`src/rtl/prog_loader_if.sv`:
```
// Command channel between the host/test harness and the program loader:
// a symbolic instruction plus its valid/ready handshake.
interface prog_loader_if #(parameter int ADDR_W = 10);
  logic              cmd_valid;
  logic              cmd_ready;
  logic [2:0]        cmd_kind;
  logic [2:0]        alu_op;
  logic [15:0]       inm;
  logic [3:0]        ra;
  logic [3:0]        rb;
  logic [3:0]        rd;
  logic [ADDR_W-1:0] target;

  modport master (
    output cmd_valid, cmd_kind, alu_op, inm, ra, rb, rd, target,
    input  cmd_ready
  );

  modport slave (
    input  cmd_valid, cmd_kind, alu_op, inm, ra, rb, rd, target,
    output cmd_ready
  );
endinterface

```
`src/rtl/prog_loader.sv`:
```
// Sequential program-memory writer: encodes symbolic commands into 32-bit
// instruction words at consecutive addresses while holding the CPU in reset.
module prog_loader #(
  parameter int ADDR_W = 10
) (
  input  logic              clk,
  input  logic              reset,
  input  logic              start,
  prog_loader_if.slave      cmd,
  output logic              mem_we,
  output logic [ADDR_W-1:0] mem_addr,
  output logic [31:0]       mem_wdata,
  output logic              cpu_hold,
  output logic              done,
  output logic              error,
  output logic [ADDR_W:0]   words
);

  localparam logic [2:0] K_ALU_REG = 3'd0;
  localparam logic [2:0] K_ALU_INM = 3'd1;
  localparam logic [2:0] K_JMP_ABS = 3'd2;
  localparam logic [2:0] K_JMP_REL = 3'd3;
  localparam logic [2:0] K_JZ      = 3'd4;
  localparam logic [2:0] K_END     = 3'd6;
  localparam logic [2:0] K_ILLEGAL = 3'd7;

  typedef enum logic [1:0] {S_IDLE, S_LOAD, S_DONE, S_ERROR} state_t;
  state_t state;

  // Immediate-form ALU ops use a 4-bit nibble; only 001 and 110 are remapped.
  function automatic logic [3:0] inm_nib(input logic [2:0] op);
    case (op)
      3'b001:  inm_nib = 4'b0110;
      3'b110:  inm_nib = 4'b0111;
      default: inm_nib = {1'b0, op};
    endcase
  endfunction

  function automatic logic [7:0] jmp_opcode(input logic [2:0] kind);
    case (kind)
      K_JMP_ABS: jmp_opcode = 8'h15;
      K_JMP_REL: jmp_opcode = 8'h16;
      K_JZ:      jmp_opcode = 8'h17;
      default:   jmp_opcode = 8'h18;
    endcase
  endfunction

  function automatic logic [31:0] encode(
    input logic [2:0]  kind,
    input logic [2:0]  op,
    input logic [15:0] imm,
    input logic [3:0]  a,
    input logic [3:0]  b,
    input logic [3:0]  d,
    input logic [23:0] tgt
  );
    case (kind)
      K_ALU_REG: encode = {1'b1, op, 16'h0000, a, b, d};
      K_ALU_INM: encode = {inm_nib(op), imm, 4'h0, b, d};
      default:   encode = {jmp_opcode(kind), tgt};
    endcase
  endfunction

  logic        accept;
  logic        full;
  logic        bad_cmd;
  logic [23:0] target_ext;

  assign accept     = (state == S_LOAD) && cmd.cmd_valid;
  assign full       = words[ADDR_W];
  assign bad_cmd    = (cmd.cmd_kind == K_ILLEGAL) ||
                      ((cmd.cmd_kind == K_ALU_INM) && (cmd.alu_op == 3'b111)) ||
                      full;
  assign target_ext = 24'(cmd.target);

  always_ff @(posedge clk or posedge reset) begin
    if (reset) begin
      state         <= S_IDLE;
      cmd.cmd_ready <= 1'b0;
      mem_we        <= 1'b0;
      mem_addr      <= '0;
      mem_wdata     <= '0;
      cpu_hold      <= 1'b0;
      done          <= 1'b0;
      error         <= 1'b0;
      words         <= '0;
    end else begin
      mem_we <= 1'b0;
      // start has priority: any command in the same cycle is dropped.
      if (start) begin
        state         <= S_LOAD;
        cmd.cmd_ready <= 1'b1;
        cpu_hold      <= 1'b1;
        done          <= 1'b0;
        error         <= 1'b0;
        words         <= '0;
      end else if (accept) begin
        if (cmd.cmd_kind == K_END) begin
          state         <= S_DONE;
          cmd.cmd_ready <= 1'b0;
          cpu_hold      <= 1'b0;
          done          <= 1'b1;
        end else if (bad_cmd) begin
          state         <= S_ERROR;
          cmd.cmd_ready <= 1'b0;
          error         <= 1'b1;
        end else begin
          mem_we    <= 1'b1;
          mem_addr  <= words[ADDR_W-1:0];
          mem_wdata <= encode(cmd.cmd_kind, cmd.alu_op, cmd.inm,
                              cmd.ra, cmd.rb, cmd.rd, target_ext);
          words     <= words + 1'b1;
        end
      end
    end
  end

endmodule

```
`src/flat_wrapper.sv`:
```
// flat-port wrapper written by rule: the top's interface ports become plain ports
module prog_loader_flat 
#(
  parameter int ADDR_W = 10
)
  (clk, reset, start, mem_we, mem_addr, mem_wdata, cpu_hold, done, error, words, cmd_cmd_valid, cmd_cmd_kind, cmd_alu_op, cmd_inm, cmd_ra, cmd_rb, cmd_rd, cmd_target, cmd_cmd_ready);
  prog_loader_if #(.ADDR_W(ADDR_W)) cmd_i ();
  input  logic clk;
  input  logic reset;
  input  logic start;
  output logic mem_we;
  output logic [ADDR_W-1:0] mem_addr;
  output logic [31:0] mem_wdata;
  output logic cpu_hold;
  output logic done;
  output logic error;
  output logic [ADDR_W:0] words;
  input wire logic [$bits(cmd_i.cmd_valid)-1:0] cmd_cmd_valid;
  input wire logic [$bits(cmd_i.cmd_kind)-1:0] cmd_cmd_kind;
  input wire logic [$bits(cmd_i.alu_op)-1:0] cmd_alu_op;
  input wire logic [$bits(cmd_i.inm)-1:0] cmd_inm;
  input wire logic [$bits(cmd_i.ra)-1:0] cmd_ra;
  input wire logic [$bits(cmd_i.rb)-1:0] cmd_rb;
  input wire logic [$bits(cmd_i.rd)-1:0] cmd_rd;
  input wire logic [$bits(cmd_i.target)-1:0] cmd_target;
  output wire logic [$bits(cmd_i.cmd_ready)-1:0] cmd_cmd_ready;
  assign cmd_i.cmd_valid = cmd_cmd_valid;
  assign cmd_i.cmd_kind = cmd_cmd_kind;
  assign cmd_i.alu_op = cmd_alu_op;
  assign cmd_i.inm = cmd_inm;
  assign cmd_i.ra = cmd_ra;
  assign cmd_i.rb = cmd_rb;
  assign cmd_i.rd = cmd_rd;
  assign cmd_i.target = cmd_target;
  assign cmd_cmd_ready = cmd_i.cmd_ready;
  prog_loader #(.ADDR_W(ADDR_W)) u_core (.clk(clk), .reset(reset), .start(start), .cmd(cmd_i), .mem_we(mem_we), .mem_addr(mem_addr), .mem_wdata(mem_wdata), .cpu_hold(cpu_hold), .done(done), .error(error), .words(words));
endmodule
```
`config.mk`:
```
export PLATFORM = ihp-sg13g2
export DESIGN_NAME = prog_loader_flat
export DESIGN_NICKNAME = d
export VERILOG_FILES = /design/src/rtl/prog_loader_if.sv /design/src/rtl/prog_loader.sv /design/src/flat_wrapper.sv
export SDC_FILE = /design/constraint.sdc
export NUM_CORES = 1
export LEC_CHECK = 0
export BUFFER_PORTS_ARGS = -buffer_cell sg13g2_buf_4
export CAP_MARGIN = 20
export CORE_MARGIN = 20
export CORE_UTILIZATION = 52
export CTS_BUF_LIST = sg13g2_buf_8
export CTS_CLUSTER_DIAMETER = 30
export DETAILED_ROUTE_END_ITERATION = 6
export GPL_ROUTABILITY_DRIVEN = 0
export GPL_TIMING_DRIVEN = 0
export MAX_ROUTING_LAYER = Metal4
export PLACE_DENSITY = 0.83
export SKIP_CTS_REPAIR_TIMING = 1
export SLEW_MARGIN = 10
export SYNTH_ARGS = -nofsm -noshare
export SYNTH_HDL_FRONTEND = slang
export SYNTH_SLANG_ARGS = --single-unit
```
`constraint.sdc`:
```
create_clock -name clk -period 1.5 [get_ports clk]
set_input_delay 0.075 -clock clk [delete_from_list [all_inputs] [get_ports clk]]
set_output_delay 0.075 -clock clk [all_outputs]
set_load 0.1 [all_outputs]
```
Yosys cells after proc, flatten, opt, wreduce, memory -nomap -nowiden

Cells that the tools add are included.

Memories kept: 0
ROM bits: 0
Output and inout bits: 58
Bits in latches: 0
Memory bits (writable): 0
Bits of input ports: 48
Logic and storage cells: 68
Bits in registers: 60

Divide/modulo/power cells: 0
Reduce and logical (&&, ||, !) cells: 14
Eq/ne operators: 12
Multipliers: 0
Shift operators: 0
Add/subtract/negate cells: 1
Mux-type cells: 29
Bitwise logic cells: 3
$lt $le $gt $ge: 0

Operator list:

| kind                                          | number |
|---|---|
| one-hot mux 32 bit (2 select lines)           | 1 |
| 2-to-1 mux 11 bit                             | 4 |
| 2-to-1 mux 1 bit                              | 18 |
| == test 3 bit, second input constant          | 5 |
| one-hot mux 4 bit (3 select lines)            | 1 |
| adder 11 x 1 -> 11 bit, second input constant | 1 |
| 2-to-1 mux 2 bit                              | 4 |
| == test 3 x 1 -> 1 bit, second input constant | 2 |
| == test 3 x 2 -> 1 bit, second input constant | 2 |
| one-hot mux 3 bit (2 select lines)            | 1 |
| AND reduction 3 bit                           | 2 |
| nonzero test 2 bit                            | 3 |
| != test 2 bit, second input constant          | 2 |
| AND reduction 2 bit                           | 2 |
| AND reduction 4 bit                           | 1 |
| logical NOT 3 bit                             | 1 |
| NOT 1 bit                                     | 3 |
| nonzero test 3 bit                            | 1 |
| == test 2 x 1 -> 1 bit, second input constant | 1 |
| logical AND 1 bit                             | 2 |
| logical OR 1 bit                              | 2 |

Longest topological paths before layout

Gate-level depths: netlist (run 1).

Depth in word-level cells: 8
Mapped depth: 6
Mapped depth without buffers: 4

Least setup slack after synthesis (run 1)

OpenSTA, ideal clock, no wires.

Path kind: reg-to-reg
Start: register u_core.words[2]
End: register u_core.words[9]
Clock period less this slack: 1410 ps
Path buffers: 0
Cell stages (with the launch flop): 5
Library setup time: 122 ps
Required time: 1378 ps
Setup slack: 90 ps
Arrival: 1287 ps
Path through: dfrbpq_1 > nand4_1 > or3_1 > nor4_1 > mux2_1

Longest elaborated chain between the ends: 5

Ends and longest elaborated chain:

| what                   | line               | source |
|---|---|---|
| start, declared        | prog_loader.sv:16  | `output logic [ADDR_W:0] words` |
| start signal, assigned | prog_loader.sv:112 | `words <= words + 1'b1;` |
| adder 11 x 1 -> 11 bit | prog_loader.sv:112 |  |
| 2-to-1 mux 11 bit      | prog_loader.sv:103 | `end else if (bad_cmd) begin` |
| 2-to-1 mux 11 bit      | prog_loader.sv:98  | `if (cmd.cmd_kind == K_END) begin` |
| 2-to-1 mux 11 bit      | prog_loader.sv:97  | `end else if (accept) begin` |
| 2-to-1 mux 11 bit      | prog_loader.sv:90  | `if (start) begin` |

Every way passes these cells. The select of a mux whose other input is x is not followed.
A chain may end at the register's enable or synchronous reset.

Final worst setup path (run 1)

Start: register u_core.state[1]
End: register u_core.words[7]

Longest elaborated chain between the ends: 4

Ends and longest elaborated chain:

| what                          | line              | source |
|---|---|---|
| start, declared               | prog_loader.sv:28 | `state_t state;` |
| start signal, assigned        | prog_loader.sv:78 | `state <= S_IDLE;` |
| start signal, assigned        | prog_loader.sv:91 | `state <= S_LOAD;` |
| start signal, assigned        | prog_loader.sv:99 | `state <= S_DONE;` |
| == test 2 x 1 -> 1 bit        | prog_loader.sv:69 | `assign accept = (state == S_LOAD) && cmd.cmd_valid;` |
| logical AND 1 bit             | prog_loader.sv:69 |  |
| nonzero test 2 bit (no line)  | --                |  |
| AND reduction 3 bit (no line) | --                |  |

Every way passes these cells.

==> results of run 1 <==
==> layer usage <==
metal / GRT usage / routed length [um] / up-vias
Metal5: - / 0 / -
Metal4: 0 / 212 / 0
Metal3: 0.1343 / 5284 / 38
Metal2: 0.2225 / 6536 / 1080
Metal1: - / - / 1197
==> Yosys cell counts <==
cell | n | area (um2)
or4_1 | 1 | 14.52
nand2_1 | 9 | 65.32
o21ai_1 | 13 | 117.9
nand4_1 | 2 | 21.77
nor2_1 | 16 | 116.1
or3_1 | 1 | 12.70
nand2_2 | 1 | 10.89
and2_1 | 15 | 136.1
nor2b_1 | 8 | 72.58
a21oi_1 | 6 | 54.43
nor2_2 | 1 | 10.89
buf_2 | 1 | 9.072
buf_1 | 7 | 50.80
nand3_1 | 4 | 36.29
inv_1 | 11 | 59.88
buf_4 | 2 | 29.03
nor4_1 | 5 | 54.43
mux2_1 | 58 | 1052
dfrbpq_1 | 60 | 2939
xnor2_1 | 1 | 14.52
and4_1 | 1 | 14.52
nand2b_1 | 3 | 27.22
nor3_1 | 5 | 45.36
buf_8 | 4 | 94.35
or2_1 | 1 | 9.072
nand3b_1 | 2 | 25.40
nor4_2 | 1 | 21.77
a21o_1 | 5 | 63.50
==> worst max-delay path: stages, from the launching register on <==
cell and delay (ns):
dfrbpq_1 0.17, nand3b_1 0.18, or4_1 0.25, buf_1 0.11, buf_1 0.16, nor4_1 0.20
mux2_1 0.20
==> where the power goes <==
| group | internal, mW | total (mW) | switching (mW) |
|---|---|---|---|
| Combinational | 0.352 | 1.06 | 0.703 |
| Clock | 0.829 | 1.27 | 0.442 |
| Sequential | 2.36 | 2.42 | 0.0606 |
==> path summary, 6_finish.rpt <==
| check | from | end | slack (ns) | cells after the start |
|---|---|---|---|---|
| min in group asynchronous | reset | u_core.mem_wdata[22] | 0.36 | 4 |
| hold reg to reg | u_core.state[1] | u_core.state[1] | 0.29 | 2 |
| setup / recovery | u_core.state[1] | u_core.words[7] | 0.11 | 6 |
| setup reg to reg | u_core.state[1] | u_core.words[7] | 0.11 | 6 |
| hold / removal | cmd_ra[2] | u_core.mem_wdata[10] | 0.03 | 3 |
| max in group asynchronous | reset | u_core.mem_wdata[24] | 0.75 | 5 |
==> metrics by stage <==
step	instances	instance area (um2)	total power, mW	setup WS (ns)	utilization
floorplan	244	5180	3.154	0.09046	-
global placement	346	6661	3.462	-0.2579	0.7094
detailed placement	369	6828	3.489	-0.1874	0.7272
CTS	390	7250	4.775	0.01394	0.7722
global route	395	7316	4.892	0.04482	0.7791
finish	395	7316	4.746	0.1101	0.7791
==> layout make-up <==
type,instances,area [um2],share of cell area
buffer,14,183.3,0.02505
clock buffer,17,401.0,0.05481
clock inverter,4,21.77,0.002976
inverter,11,59.88,0.008185
multi-input combinational,159,2009,0.2746
sequential,60,2939,0.4018
timing repair buffer,130,1702,0.2326
==> flip-flops by register name, indices dropped and copies added, names as in the netlist <==
register / flops
u_core.cmd.cmd_ready: 1
u_core.error: 1
u_core.state: 2
u_core.cpu_hold: 1
u_core.words: 11
u_core.done: 1
u_core.mem_addr: 10
u_core.mem_wdata: 32
u_core.mem_we: 1
==> logic make-up (layout without fill, tap and decap cells) <==
| group | after synthesis | after routing | synth area share |
|---|---|---|---|
| AND/OR/NAND/NOR | 76 | 76 | 0.1342 |
| flip-flops | 60 | 60 | 0.5674 |
| multiplexers | 58 | 58 | 0.2032 |
| buffers and inverters | 25 | 176 | 0.04694 |
| AO/OA/AOI/OAI | 24 | 24 | 0.04553 |
| XOR/XNOR | 1 | 1 | 0.002802 |
==> results_dict.tcl, run 1 <==
set metrics [dict create \
    syn_area_mm2 0.005180 \
    max_cap_violations 0 \
    final_antenna_net_count 0 \
    grt_pass1_vias 2494 \
    post-route-period-util 0.9266 \
    hold_class "in -> reg" \
    drt_iter0_markers 124 \
    violations "max-fanout violations" \
    clock.fmax_ghz 0.7195 \
    relSlewSlack 0.8971 \
    ys_ff_latch 60 \
    worst_slew_pin_slew_ns 0.2579 \
    cts_tree "built" \
    numCtsBuffers 17 \
    synth_warnings 1 \
    critPathCaptureType "register" \
    clkTransAtPathRegs_ns 0.03 \
    power.leakage_nw 200.7 \
    crit_fanout 8 \
    die_w_um 139.8 \
    critical_path_required_ns 1.60 \
    num_rows 25 \
    first_pass_iters 4 \
    antenna_found_initial 0 \
    clockBufferDepth 2 \
    path_class "reg -> reg" \
    insertion_delay_ns 0.22 \
    rsz0062_at_grt "no" \
    fp.dieH_um 139.8 \
    viasPerCell 5.861 \
    arrival_ns 1.49 \
    drive_above_1_share 0.3342 \
    avgSynthCellArea_um2 21.23 \
    portBuffers 102 \
    tap_cells 0 \
    peakVddDrop_mv 6.471 \
    outcome "complete, but fails checks" \
    avgRoutedWirePerCell_um 30.46 \
    mostFrequentLayoutCells "buf_4, dfrbpq_1, mux2_1" \
    die_area_mm2 0.01955 \
    clock_sinks 60 \
    fp.coreArea_mm2 0.009390 \
    synth_cells 244 \
    drv_slew 0 \
    seq_area_frac_synth 0.5674 \
    grt_start_max_net_pins 17 \
    start_util 0.5517 \
    fin_worst_skew_ns 0.002062 \
    h-tree-depth 4 \
    drc 0 \
    final_common_cell "buf_4" \
    finish.net_count 441 \
    final_hold_viol_count 0 \
    grt_pass1_wl_mm 18.11 \
    syn-num-nets 292 \
    n_antenna_cell 0 \
    holdWs_ns 0.02826 \
    dpl.hpwl_mm 9.757 \
    powerDensity_mw_per_mm2 648.7 \
    grtUsageTotal 0.1204 \
    syn2layout_area_growth_pct 41.23 \
    fillers 366 \
    wirelength_mm 12.03 \
    grt_overflow 0 \
    root_buffer "buf_8" \
    startpoint_type "register" \
    synthDistinctLibCells 28 \
    ios 106 \
    drv_fanout 1 \
    tns_ns 0 \
    vias 2315 \
    min_period_ns 1.390 \
    setup_viol 0 \
]
Note: power is estimated with default switching activity, not from simulation.
==> run 2: changes to the inputs <==
Settings changed: MAX_ROUTING_LAYER Metal4 to default.
==> results_dict.tcl, run 2 (same netlist as run 1, synthesis figures left out) <==
set metrics [dict create \
    outcome "complete, but fails checks" \
    rsz0062_at_grt "no" \
    post-route-period-util 0.9270 \
    grt_overflow 0 \
    crit_chain "nand3b_1 -> or4_1 -> buf_1 -> buf_1 -> nor4_1 -> mux2_1" \
    postPlaceCellArea_mm2 0.006828 \
    num_rows 25 \
    h-tree-depth 4 \
    cp_num_buf_inv 2 \
    die_area_mm2 0.01955 \
    p_sw_frac 0.2541 \
    crit_fanout 8 \
    die_w_um 139.8 \
    finish.net_count 441 \
    final_common_cell "buf_4" \
    clkTransAtPathRegs_ns 0.03 \
    tns_ns 0 \
    relSlewSlack 0.8962 \
    avgRoutedWirePerCell_um 30.33 \
    top_register "u_core.mem_wdata" \
    start_util 0.5517 \
    viasPerCell 5.858 \
    drv_fanout 1 \
    tap_cells 0 \
    pwr-share-clk 0.268 \
    drive_above_1_share 0.3342 \
    crit_path_frequent_cell "buf_1" \
    path_class "reg -> reg" \
    largestRegisters "u_core.mem_wdata: 32 flops, u_core.words: 11 flops, u_core.mem_addr: 10 flops" \
    clock.fmax_ghz 0.7192 \
    hold_class "in -> reg" \
    grt_pass1_wl_mm 18.03 \
    final_antenna_net_count 0 \
    power.total_mw 4.745 \
    clock_sinks 60 \
    powerDensity_mw_per_mm2 648.6 \
    fp.coreArea_mm2 0.009390 \
    syn2layout_area_growth_pct 41.23 \
    fp.dieH_um 139.8 \
    root_buffer "buf_8" \
    cp_top_family "simple AND/OR/NAND/NOR gates" \
    first_pass_iters 5 \
    critPathCaptureType "register" \
    insertion_delay_ns 0.22 \
    p_comb_frac 0.222 \
    wirelength_mm 11.98 \
    power.leakage_nw 200.7 \
    arrival_ns 1.49 \
    drt_iter0_markers 138 \
    max_cap_violations 0 \
    worst_slew_pin_slew_ns 0.2603 \
    peakVddDrop_mv 6.451 \
    p_int_mw 3.539 \
    n_antenna_cell 0 \
    ios 106 \
    drv_slew 0 \
    power_frac_seq 0.510 \
    clockBufferDepth 2 \
    portBuffers 102 \
    cp_slowest_stage_delay_ns 0.25 \
    min_period_ns 1.391 \
    critical_path_required_ns 1.60 \
    largest_register_ffs 32 \
    violations "max-fanout violations" \
    grtUsageTotal 0.08656 \
    startpoint_type "register" \
    dpl.hpwl_mm 9.757 \
    post-route-util 0.7791 \
    mostFrequentLayoutCells "buf_4, dfrbpq_1, mux2_1" \
    drc 0 \
    fin_worst_skew_ns 0.002135 \
    setup_viol 0 \
    grt_start_max_net_pins 17 \
    cts_tree "built" \
    dp.cells 369 \
    antenna_found_initial 0 \
    grt_pass1_vias 2468 \
    final_hold_viol_count 0 \
    worst_path_max_delay_cell "or4_1" \
    vias 2314 \
    fin_cells 395 \
    p_switching_mw 1.206 \
    stdcell_area_mm2 0.007316 \
    numCtsBuffers 17 \
]
==> run 2: cell counts in the layout (fill, tap and decap cells not counted) <==
Identical to the previous run, type by type.
==> run 2: final cells by class <==
cell class / count / area, um2
inverter: 11 / 59.88
fill: 366 / 2074
clock inverter: 4 / 21.77
buffer: 14 / 183.3
timing repair buffer: 130 / 1702
sequential: 60 / 2939
clock buffer: 17 / 401.0
multi-input combinational: 159 / 2009
==> run 2: worst min-delay path, stage by stage <==
cell,delay (ns)
buf_4,0.06
nand2_1,0.03
o21ai_1,0.05
==> run 2: routing by layer <==
layer | wire [um] | global-route usage
Metal2 | 6432 | 0.2268
Metal3 | 5199 | 0.1313
Metal4 | 347 | 0
Metal5 | 0 | 0
==> run 2: power by group through the flow <==
| stage | logic (mW) | clock network (mW) | registers [mW] |
|---|---|---|---|
| after floorplan | 0.205 | 0 | 2.95 |
| after global placement | 1.03 | 0 | 2.43 |
| after detailed placement | 1.05 | 0 | 2.44 |
| after CTS | 1.06 | 1.29 | 2.42 |
| after global routing | 1.09 | 1.37 | 2.43 |
| final | 1.05 | 1.27 | 2.42 |
==> run 2: through the flow <==
stage,hold WS (ns),worst slack (ns)
global route,0.02003,0.04349
detailed placement,0.2515,-0.1874
global placement,0.2474,-0.2579
finish,0.02724,0.1095
CTS,0.01786,0.01394
floorplan,0.1801,0.09046
==> run 2: final timing paths <==
path / start / to / slack (ns) / cells after the start
min reg2reg: u_core.state[1] / u_core.state[1] / 0.29 / 2
max: u_core.state[0] / u_core.words[7] / 0.11 / 6
min in group asynchronous: reset / u_core.mem_wdata[23] / 0.37 / 4
min: cmd_ra[2] / u_core.mem_wdata[10] / 0.03 / 3
max reg2reg: u_core.state[0] / u_core.words[7] / 0.11 / 6
max in group asynchronous: reset / u_core.mem_wdata[3] / 0.74 / 5
